===== config.mk =====
export PLATFORM = asap7
export DESIGN_NAME = max7219_word_tx
export DESIGN_NICKNAME = d
export VERILOG_FILES = /design/src/rtl/max7219_word_tx.sv
export SDC_FILE = /design/constraint.sdc
export NUM_CORES = 1
export LEC_CHECK = 0
export BUFFER_PORTS_ARGS = -buffer_cell BUFx3_ASAP7_75t_R
export CORE_MARGIN = 1.2
export CORE_UTILIZATION = 40
export CORNER = BC
export DETAILED_ROUTE_END_ITERATION = 6
export HOLD_SLACK_MARGIN = 6.0
export SETUP_SLACK_MARGIN = 5.0
export SLEW_MARGIN = 40
export SYNTH_ARGS = -nofsm -noshare
export SYNTH_HDL_FRONTEND = slang
export SYNTH_SLANG_ARGS = --single-unit

===== constraint.sdc =====
# times in ps, capacitances in fF
create_clock -name clk_in -period 190 [get_ports clk_in]
set_input_delay 38 -clock clk_in [delete_from_list [all_inputs] [get_ports clk_in]]
set_output_delay 38 -clock clk_in [all_outputs]
set_load 2 [all_outputs]

===== src/rtl/max7219_word_tx.sv =====
`default_nettype none
// max7219_word_tx: valid/ready 16-bit word serializer for a MAX7219 (CLK/DIN/LOAD), rev 1.0.
// Optional MAX7219_CASCADE_EN widens the word to 16*CASCADE bits for daisy-chained drivers.
module max7219_word_tx #(
  parameter int CLK_DIV    = 4,
  parameter int LATCH_HOLD = 1,
  parameter int GAP_CYCLES = 8,
  parameter int CASCADE    = 1
) (
  input  logic                   clk_in,
  input  logic                   reset_n_in,
`ifdef MAX7219_CASCADE_EN
  input  logic [16*CASCADE-1:0]  word_in,
`else
  input  logic [15:0]            word_in,
`endif
  input  logic                   valid_in,
  output logic                   ready_out,
  output logic                   clk_out,
  output logic                   data_out,
  output logic                   latch_out,
  output logic                   done_out,
  output logic                   busy_out
);

`ifdef MAX7219_CASCADE_EN
  localparam int W = 16 * CASCADE;
`else
  localparam int W = 16;
`endif
  localparam int LATCH_CYC = LATCH_HOLD * CLK_DIV;
  localparam int MAX_A     = (LATCH_CYC > CLK_DIV) ? LATCH_CYC : CLK_DIV;
  localparam int CNT_MAX   = (GAP_CYCLES > MAX_A) ? GAP_CYCLES : MAX_A;
  localparam int CW        = $clog2(CNT_MAX + 1);
  localparam int BW        = $clog2(W);

  localparam logic [CW-1:0] DIV_LAST   = CW'(CLK_DIV - 1);
  localparam logic [CW-1:0] LATCH_LAST = CW'(LATCH_CYC - 1);
  localparam logic [CW-1:0] GAP_LAST   = CW'((GAP_CYCLES > 0) ? GAP_CYCLES - 1 : 0);
  localparam logic [BW-1:0] BITS_LAST  = BW'(W - 1);

  if (CASCADE < 1 || CLK_DIV < 1 || LATCH_HOLD < 1 || GAP_CYCLES < 0) begin : g_param_check
    $error("max7219_word_tx: illegal parameter value");
  end

  typedef enum logic [2:0] {
    S_IDLE  = 3'd0,
    S_SHIFT = 3'd1,
    S_TAIL  = 3'd2,
    S_LATCH = 3'd3,
    S_GAP   = 3'd4
  } state_e;

  state_e          state_q;
  logic [W-1:0]    shreg_q;
  logic [BW-1:0]   bit_cnt_q;
  logic [CW-1:0]   cnt_q;
  logic            clk_q, data_q, latch_q, done_q, busy_q, ready_q;

  // cnt_q holds the cycles left in the current phase; clk_q doubles as the SHIFT phase flag.
  always_ff @(posedge clk_in) begin
    if (!reset_n_in) begin
      state_q   <= S_IDLE;
      shreg_q   <= '0;
      bit_cnt_q <= '0;
      cnt_q     <= '0;
      clk_q     <= 1'b0;
      data_q    <= 1'b0;
      latch_q   <= 1'b0;
      done_q    <= 1'b0;
      busy_q    <= 1'b0;
      ready_q   <= 1'b0;
    end else begin
      done_q <= 1'b0;
      case (state_q)
        S_IDLE: begin
          ready_q <= 1'b1;
          if (valid_in && ready_q) begin
            state_q   <= S_SHIFT;
            shreg_q   <= word_in;
            data_q    <= word_in[W-1];
            bit_cnt_q <= BITS_LAST;
            cnt_q     <= DIV_LAST;
            clk_q     <= 1'b0;
            ready_q   <= 1'b0;
            busy_q    <= 1'b1;
          end
        end
        S_SHIFT: begin
          if (cnt_q != '0) begin
            cnt_q <= cnt_q - 1'b1;
          end else begin
            cnt_q <= DIV_LAST;
            if (!clk_q) begin
              clk_q <= 1'b1;
            end else begin
              clk_q <= 1'b0;
              if (bit_cnt_q == '0) begin
                state_q <= S_TAIL;
              end else begin
                bit_cnt_q <= bit_cnt_q - 1'b1;
                data_q    <= shreg_q[W-2];
                shreg_q   <= shreg_q << 1;
              end
            end
          end
        end
        S_TAIL: begin
          if (cnt_q != '0) begin
            cnt_q <= cnt_q - 1'b1;
          end else begin
            state_q <= S_LATCH;
            latch_q <= 1'b1;
            done_q  <= 1'b1;
            data_q  <= 1'b0;
            cnt_q   <= LATCH_LAST;
          end
        end
        S_LATCH: begin
          if (cnt_q != '0) begin
            cnt_q <= cnt_q - 1'b1;
          end else begin
            latch_q <= 1'b0;
            if (GAP_CYCLES == 0) begin
              state_q <= S_IDLE;
              ready_q <= 1'b1;
              busy_q  <= 1'b0;
            end else begin
              state_q <= S_GAP;
              cnt_q   <= GAP_LAST;
            end
          end
        end
        S_GAP: begin
          if (cnt_q != '0) begin
            cnt_q <= cnt_q - 1'b1;
          end else begin
            state_q <= S_IDLE;
            ready_q <= 1'b1;
            busy_q  <= 1'b0;
          end
        end
        default: state_q <= S_IDLE;
      endcase
    end
  end

  assign ready_out = ready_q;
  assign clk_out   = clk_q;
  assign data_out  = data_q;
  assign latch_out = latch_q;
  assign done_out  = done_q;
  assign busy_out  = busy_q;

endmodule
`default_nettype wire


==> results of run 1 <==
## layout make-up
type / instances / area, um^2 / share of cell area (%)
flip-flops and latches: 32 / 9.331 / 25.22
clock inverters: 1 / 0.07290 / 0.1970
clock buffers: 7 / 1.035 / 2.797
repair buffers: 50 / 4.724 / 12.77
inverters: 34 / 1.487 / 4.019
well taps: 62 / 1.808 / 4.886
multi-input cells: 143 / 18.55 / 50.12
## state kept, by name, summed over array words and instances, names as in the netlist
register and count:
clk_out 1, shreg_q 15, cnt_q 4, data_out 1, busy_out 1, state_q 3, latch_out 1, bit_cnt_q 4
ready_out 1, done_out 1
## worst max-delay path: cells and delay by family, from the launching register on
kind,cells,cell delay (ps)
DFF,1,43
buffers and inverters,2,49
and+or+nand+nor,2,41
AOI/OAI and AO/OA,2,24
## repair_timing
item / CTS / global route
hold buffers: 0 / 0
pin swaps: 2 / 0
resized for setup: 0 / 2
setup buffers: 2 / 1
setup endpoints to repair: 12 / 2
## where the power goes
group | switching [mW] | total, mW | internal [mW]
clock network | 0.0984 | 0.242 | 0.144
logic | 0.297 | 0.601 | 0.304
registers | 0.0372 | 0.390 | 0.352
## placed cells by master (no fill, tap or decap), types with 8 or more instances in the layout
cell type	instances
OAI21x1	8
INVx1	34
AOI211x1	16
OA211x2	10
OR3x1	17
OR4x1	9
BUFx3	44
OA31x2	16
OA21x2	17
DFFHQNx1	32
## cells by family (layout without fill, tap and decap cells)
kind of cell	after synthesis	count (layout)	share of synthesized area (%)
buf+inv	53	92	9.958
compound gates	77	77	38.08
xor+xnor	1	1	0.5191
flops	32	32	30.20
simple gates	65	65	21.24
## through the flow
step | worst slack (ps) | util, % | power (mW) | instances
final | 9.808 | 50.85 | 1.232 | 329
after global routing | 5.001 | 50.85 | 1.274 | 329
after CTS | 10.54 | 50.57 | 1.233 | 328
after detailed placement | 6.219 | 48.81 | 0.9918 | 318
after global placement | 10.16 | 48.81 | 0.9909 | 318
after floorplan | 5.798 | - | 0.8845 | 228
## how the worst min path moves through the flow
stage                             from           end  slack [ps]  cells past startpoint
after floorplan           bit_cnt_q[3]  bit_cnt_q[3]          40                      1
after global placement        data_out      data_out          42                      1
after detailed placement      data_out      data_out          43                      1
after CTS                   reset_n_in      cnt_q[0]          17                      2
after global routing        reset_n_in      cnt_q[0]          16                      2
final                       reset_n_in      cnt_q[0]          17                      2
## layer usage
metal	track usage, %	up-vias
M6	0	0
M1	-	893
M5	2.106	0
M3	10.78	74
M7	0	-
M2	14.74	1247
M4	1.518	23
==> results.sh, run 1 <==
export IMPL_outcome="finished clean"
export IMPL_cts_buffer_depth=2
export IMPL_r2r_end="shreg_q[11]"
export IMPL_path_clk_slew_ps=26
export IMPL_grt_overflow_total=0
export IMPL_core_um2=72.77
export IMPL_portBuffers=24
export IMPL_r2r_start="state_q[1]"
export IMPL_synth_area_per_cell_um2=0.1355
export IMPL_hold_path_class="in2reg"
export IMPL_critPathArrivalTime_ps=206
export IMPL_fmax_mhz=5550
export IMPL_worstMarginPinSlew_ps=50.73
export IMPL_yosys_area_top_type_share_pct=30.20
export IMPL_antenna_cells=0
export IMPL_drc_errors=0
export IMPL_yosys_area_top_type="DFFHQNx1"
export IMPL_cts_tree="built"
export IMPL_min_period_ps=180.2
export IMPL_wl_per_cell_um=1.787
export IMPL_crit_path_start_kind="flip-flop"
export IMPL_ys_seq_area_share_pct=30.20
export IMPL_grt_max_degree=30
export IMPL_grt_usage_pct=5.970
export IMPL_cts_htree_levels=2
export IMPL_placed_area_um2=35.52
export IMPL_via_per_inst=6.799
export IMPL_synthFlopType="DFFHQNx1"
export IMPL_setup_tns_ps=0
export IMPL_drv_cap=0
export IMPL_drive_above_1_share_pct=45.69
export IMPL_wl_m4_um=31
export IMPL_fill_cells=378
export IMPL_clock_sinks=32
export IMPL_finalWeightedCongestion=0.5263
export IMPL_die_h_um=11.19
export IMPL_wl_m3_um=269
export IMPL_finalSetupViolations=0
export IMPL_period_share_pct=94.84
export IMPL_path_class="reg2reg"
export IMPL_synthTopCellsByArea="DFFHQNx1, OA31x2, AOI211x1"
export IMPL_cp_slowest_stage_delay_ps=43
export IMPL_dr_pass1_iters=2
export IMPL_grt_pass1_wl_um=972
export IMPL_vias=2237
export IMPL_rr_worst_depth=6
export IMPL_crit_end="shreg_q[11]"
export IMPL_netlist_area_um2=30.90
export IMPL_start_util_pct=42.46
export IMPL_clockRootBuffer="BUFx2"
export IMPL_wl_m2_um=264
export IMPL_yosysWarnings=1
export IMPL_power_density_nw_per_um2=33300
export IMPL_dieWidth_um=11.19
export IMPL_maxSlewViolCount=0
export IMPL_numCtsBuffers=5
export IMPL_wl_um=588
export IMPL_cp_end_kind="flip-flop"
export IMPL_crit_fanout=29
export IMPL_detail_route_antenna_nets=0
export IMPL_cp_data_required_time_ps=216
export IMPL_slew_headroom_pct=84.15
export IMPL_clock_latency_ps=39
export IMPL_rows=31
export IMPL_synth_cells=228
export IMPL_fin_worst_skew_ps=3.867
export IMPL_p_leak_nw=21.78
export IMPL_ys_ff_latch=32
export IMPL_ios=25
export IMPL_drtIter0Drc=50
export IMPL_startpoint="state_q[1]"
export IMPL_dpl_hpwl_um=414.2
export IMPL_ir_worst_vdd_mv=7.512
export IMPL_rsz0062_at_grt="no"
export IMPL_async_flop_share_pct=0
export IMPL_top_layer_used="M5"
export IMPL_grt_pass1_vias=2046
export IMPL_reg2reg_slack_ps=10
export IMPL_synth_cell_types=33
export IMPL_yosysMostFrequentCell="INVx1"
export IMPL_worst_hold_slack_ps=16.91
export IMPL_syn_nets=247
export IMPL_area_delta_synth_final_pct=19.77
export IMPL_worstPathCellList="BUFx3 > NAND2x2 > BUFx6f > OR3x1 > OA21x2 > AOI211x1"
export IMPL_synthTopCellsByCount="INVx1, DFFHQNx1, OA21x2, OR3x1"
export IMPL_dieArea_um2=125.2
export IMPL_nNetsFinal=285
export IMPL_hold_viol=0
export IMPL_final_cell_area_um2=37.00
export IMPL_slowest_stage="DFFHQNx1"
No activity file was read; power rests on OpenSTA's default activity.
==> inputs of run 2 (changes only) <==
==> constraint.sdc (replaced) <==
# times in ps, capacitances in fF
create_clock -name clk_in -period 190 [get_ports clk_in]
set_input_delay 9.5 -clock clk_in [delete_from_list [all_inputs] [get_ports clk_in]]
set_output_delay 9.5 -clock clk_in [all_outputs]
set_load 2 [all_outputs]
==> run 2 against run 1 <==
Against the previous run: sequential power barely moved; hold slack got worse by 7.1 ps; critical path type unchanged; cell count rose by 5.8%; via count rose by 0.94%.
==> results.sh, run 2 (synthesized netlist as in run 1, its figures left out) <==
export IMPL_path_delay_family="buffers and inverters"
export IMPL_detail_route_antenna_nets=0
export IMPL_hold_viol=0
export IMPL_cts_htree_levels=2
export IMPL_clockRootBuffer="BUFx2"
export IMPL_via_per_inst=6.489
export IMPL_grt_usage_pct=6.117
export IMPL_finalWeightedCongestion=0.5251
export IMPL_rsz0062_at_grt="no"
export IMPL_ir_worst_vdd_mv=6.768
export IMPL_start_util_pct=42.46
export IMPL_grt_overflow_total=0
export IMPL_path_class="reg2reg"
export IMPL_fill_cells=381
export IMPL_hold_path_class="in2reg"
export IMPL_drv_cap=0
export IMPL_clock_latency_ps=38
export IMPL_finalSetupViolations=0
export IMPL_dieWidth_um=11.19
export IMPL_slowest_stage="DFFHQNx1"
export IMPL_grt_pass1_wl_um=987
export IMPL_period_share_pct=94.39
export IMPL_crit_fanout=29
export IMPL_wl_per_cell_um=1.736
export IMPL_rows=31
export IMPL_core_um2=72.77
export IMPL_cts_buffer_depth=2
export IMPL_cp_slowest_stage_delay_ps=43
export IMPL_portBuffers=24
export IMPL_slew_headroom_pct=84.92
export IMPL_layout_common_cells="BUFx3, INVx1, DFFHQNx1"
export IMPL_grt_pass1_vias=2066
export IMPL_area_delta_synth_final_pct=22.60
export IMPL_setup_tns_ps=0
export IMPL_reg2reg_slack_ps=11
export IMPL_grt_max_degree=30
export IMPL_reg_top3="shreg_q (15), bit_cnt_q (4), cnt_q (4)"
export IMPL_p_leak_nw=22.01
export IMPL_clock_sinks=32
export IMPL_nNetsFinal=304
export IMPL_vias=2258
export IMPL_numCtsBuffers=5
export IMPL_dieArea_um2=125.2
export IMPL_path_clk_slew_ps=25
export IMPL_cp_end_kind="flip-flop"
export IMPL_drtIter0Drc=57
export IMPL_outcome="finished clean"
export IMPL_cp_num_buf_inv=2
export IMPL_dpl_hpwl_um=403.4
export IMPL_drc_errors=0
export IMPL_wl_um=604
export IMPL_ios=25
export IMPL_dr_pass1_iters=3
export IMPL_power_density_nw_per_um2=30440
export IMPL_largest_reg_flops=15
export IMPL_critPathArrivalTime_ps=204
export IMPL_maxSlewViolCount=0
export IMPL_die_h_um=11.19
export IMPL_drive_above_1_share_pct=48.95
export IMPL_fmax_mhz=5576
export IMPL_totalPowerFinal_mw=1.153
export IMPL_crit_path_start_kind="flip-flop"
export IMPL_min_period_ps=179.3
export IMPL_worstMarginPinSlew_ps=48.24
export IMPL_fin_worst_skew_ps=3.362
export IMPL_antenna_cells=0
export IMPL_final_util_pct=52.05
export IMPL_worstPathCellList="BUFx3 > NAND2x2 > BUFx6f > OR3x1 > OA21x2 > AOI211x1"
export IMPL_cts_tree="built"
export IMPL_final_common_cell="BUFx3"
export IMPL_largest_register="shreg_q"
export IMPL_cp_data_required_time_ps=215
## run 2: cell count changes in the layout (fill, tap and decap cells not counted)
cell     delta
NAND2x1     +1
BUFx10      +1
BUFx24      -1
BUFx12      -1
BUFx6f      -2
BUFx4f      +2
NAND2x2     -1
BUFx2      +20
## run 2: worst min-delay path: stages
cell and delay [ps]:
BUFx2 10, BUFx3 11, INVx1 4, OA21x2 15, AOI211x1 11
## run 2: power breakdown
part	internal (mW)	switching [mW]	total [mW]
Combinational	0.310	0.298	0.608
Sequential	0.352	0.0374	0.390
Clock	0.0634	0.0921	0.156
Total	0.726	0.427	1.15
## run 2: through the flow
step	cells	instance area (um^2)	hold slack, ps	setup WS, ps
2_1_floorplan	228	30.94	21.59	5.798
3_3_place_gp	318	35.52	33.63	9.849
3_5_place_dp	318	35.52	33.59	8.603
4_1_cts	346	37.65	9.097	7.177
5_1_grt	348	37.88	9.205	5.096
6_report	348	37.88	9.795	10.65
## run 2: final timing paths
check	endpoint	startpoint	cells past startpoint
worst max-delay path	shreg_q[11]	state_q[1]	6
worst min-delay path	shreg_q[6]	word_in[6]	5
worst max register to register	shreg_q[11]	state_q[1]	6
worst min register to register	bit_cnt_q[3]	bit_cnt_q[3]	1
## run 2: layout make-up
cell class,count,area (um^2),share of cell area (%)
Clock buffer,7,0.5978,1.578
Clock inverter,1,0.07290,0.1925
Sequential cell,32,9.331,24.63
Multi-Input combinational cell,143,18.49,48.81
Timing Repair Buffer,69,6.094,16.09
Tap cell,62,1.808,4.773
Inverter,34,1.487,3.926
## run 2: timing repair
| action | 4_1_cts | 5_1_grt |
|---|---|---|
| hold endpoints to repair | 27 | 0 |
| pin swaps | 1 | 1 |
| setup endpoints to repair | 11 | 13 |
| hold buffers | 20 | 0 |
| resized for setup | 0 | 1 |
| setup buffers | 0 | 2 |
## run 2: per-layer routing
| layer | vias up | wire length, um | global-route usage [%] |
|---|---|---|---|
| M2 | 1193 | 258 | 15.26 |
| M4 | 21 | 47 | 1.583 |
| M5 | 0 | 24 | 2.340 |
| M3 | 113 | 273 | 10.76 |
| M1 | 931 | - | - |
| M6 | 0 | 0 | 0 |
| M7 | - | 0 | 0 |
==> inputs of run 3 (changes only) <==
==> constraint.sdc (replaced) <==
# times in ps, capacitances in fF
create_clock -name clk_in -period 230 [get_ports clk_in]
set_input_delay 11.5 -clock clk_in [delete_from_list [all_inputs] [get_ports clk_in]]
set_output_delay 11.5 -clock clk_in [all_outputs]
set_load 2 [all_outputs]
==> run 3 against run 2 <==
Against the previous run: total power decreased by 18%; sequential power down 14%; utilization fell by 2.1 points; worst setup slack improved by 1.2 ps; clock power is 11% higher.
==> results.sh, run 3 (synthesized netlist as in run 1, its figures left out) <==
export IMPL_path_clk_slew_ps=24
export IMPL_p_leak_nw=20.12
export IMPL_start_util_pct=42.46
export IMPL_antenna_cells=0
export IMPL_crit_path_start_kind="flip-flop"
export IMPL_min_period_ps=218.2
export IMPL_rr_worst_depth=4
export IMPL_fmax_mhz=4583
export IMPL_clock_sinks=32
export IMPL_cp_num_buf_inv=0
export IMPL_fill_cells=388
export IMPL_fin_worst_skew_ps=3.528
export IMPL_grt_overflow_total=0
export IMPL_cts_htree_levels=2
export IMPL_whs_path_depth=5
export IMPL_finalSetupViolations=0
export IMPL_drtIter0Drc=23
export IMPL_dieWidth_um=11.19
export IMPL_nNetsFinal=287
export IMPL_vias=2208
export IMPL_grt_pass1_vias=2095
export IMPL_hold_end="shreg_q[0]"
export IMPL_cts_tree="built"
export IMPL_path_delay_family="compound AO/OA/AOI/OAI gates"
export IMPL_largest_register="shreg_q"
export IMPL_clockRootBuffer="BUFx2"
export IMPL_drc_errors=0
export IMPL_reg_top3="shreg_q (15), bit_cnt_q (4), cnt_q (4)"
export IMPL_grt_usage_pct=5.949
export IMPL_cts_setup_buffers=0
export IMPL_place_inst=305
export IMPL_maxSlewViolCount=0
export IMPL_via_per_inst=6.671
export IMPL_rsz0062_at_grt="no"
export IMPL_wl_per_cell_um=1.755
export IMPL_portBuffers=24
export IMPL_cts_buffer_depth=2
export IMPL_r2r_end="bit_cnt_q[2]"
export IMPL_path_class="reg2reg"
export IMPL_r2r_start="clk_out"
export IMPL_multi_input_area_um2=18.49
export IMPL_crit_fanout=19
export IMPL_dieArea_um2=125.2
export IMPL_cp_slowest_stage_delay_ps=50
export IMPL_dpl_hpwl_um=395.4
export IMPL_slew_headroom_pct=75.44
export IMPL_fin_cells=331
export IMPL_final_cell_area_um2=36.35
export IMPL_grt_max_degree=30
export IMPL_slowest_stage="DFFHQNx1"
export IMPL_detail_route_antenna_nets=0
export IMPL_worstPathCellList="OA211x2 > OA31x2 > NOR3x2 > OA211x2"
export IMPL_outcome="finished clean"
export IMPL_rows=31
export IMPL_cp_data_required_time_ps=266
export IMPL_worstMarginPinSlew_ps=78.60
export IMPL_grt_pass1_wl_um=962
export IMPL_period_share_pct=94.86
export IMPL_ios=25
export IMPL_power_density_nw_per_um2=26030
export IMPL_drive_above_1_share_pct=45.72
export IMPL_core_um2=72.77
export IMPL_die_h_um=11.19
export IMPL_hold_path_class="in2reg"
export IMPL_finalWeightedCongestion=0.5350
export IMPL_ir_worst_vdd_mv=5.162
export IMPL_clock_latency_ps=38
export IMPL_regArea_um2=9.331
export IMPL_placed_area_um2=34.09
export IMPL_hp_start="word_in[0]"
export IMPL_area_delta_synth_final_pct=17.65
export IMPL_largest_reg_flops=15
export IMPL_hold_viol=0
export IMPL_reg2reg_slack_ps=12
export IMPL_setup_tns_ps=0
export IMPL_totalPowerFinal_uw=946.1
export IMPL_cp_end_kind="flip-flop"
export IMPL_dr_pass1_iters=2
export IMPL_cpMostUsedCell="OA211x2"
export IMPL_critPathArrivalTime_ps=254
export IMPL_layout_common_cells="INVx1, BUFx3, DFFHQNx1"
export IMPL_numCtsBuffers=5
export IMPL_drv_cap=0
export IMPL_wl_um=581
-- run 3: cell count changes in the layout (fill, tap and decap cells not counted) --
cell / before / now
BUFx12: 0 / 2
BUFx3: 44 / 34
BUFx10: 1 / 0
INVx3: 1 / 0
BUFx2: 25 / 23
BUFx6f: 4 / 0
BUFx4f: 2 / 1
-- run 3: worst min-delay path, cell delays in order --
cell and delay [ps]:
BUFx2 11, BUFx3 11, INVx1 5, OR5x1 14, OAI21x1 5
-- run 3: how the worst max path moves through the flow --
stage	from	endpoint	slack, ps	depth (start not counted)
final	clk_out	bit_cnt_q[2]	12	4
after global routing	clk_out	bit_cnt_q[2]	6	4
after CTS	clk_out	bit_cnt_q[2]	19	4
after detailed placement	clk_out	bit_cnt_q[2]	15	4
after global placement	clk_out	bit_cnt_q[2]	18	4
after floorplan	state_q[0]	cnt_q[2]	45	6
-- run 3: power breakdown --
part / switching (mW) / internal (mW) / leakage [nW]
Clock: 0.0753 / 0.0981 / 0.761
Combinational: 0.223 / 0.215 / 14.2
Sequential: 0.0436 / 0.291 / 5.20
Total: 0.342 / 0.604 / 20.1
-- run 3: final cells by class --
class / count / area share, %
clock buffer: 8 / 2.607
inverter: 34 / 4.091
multi-input combinational: 143 / 50.86
sequential: 32 / 25.67
tap: 62 / 4.974
timing repair buffer: 52 / 11.79
-- run 3: repair_timing --
item,4_1_cts,5_1_grt
endpoints found under the hold margin,22,0
resized for setup,0,0
hold buffers,18,0
-- run 3: routing by layer --
| metal | GRT usage [%] | vias up | wire [um] |
|---|---|---|---|
| M1 | - | 897 | - |
| M2 | 14.67 | 1203 | 258 |
| M3 | 10.78 | 87 | 265 |
| M4 | 1.453 | 21 | 34 |
| M5 | 2.140 | 0 | 23 |
| M6 | 0 | 0 | 0 |
| M7 | 0 | - | 0 |
-- run 3: through the flow --
| step | hold slack, ps | util [%] | setup slack, ps |
|---|---|---|---|
| after global routing | 6.737 | 49.95 | 6.050 |
| final | 5.710 | 49.95 | 11.82 |
| after detailed placement | 35.30 | 46.84 | 15.48 |
| after CTS | 6.177 | 49.95 | 19.10 |
| after global placement | 35.80 | 46.84 | 17.58 |
| after floorplan | 23.59 | - | 44.60 |
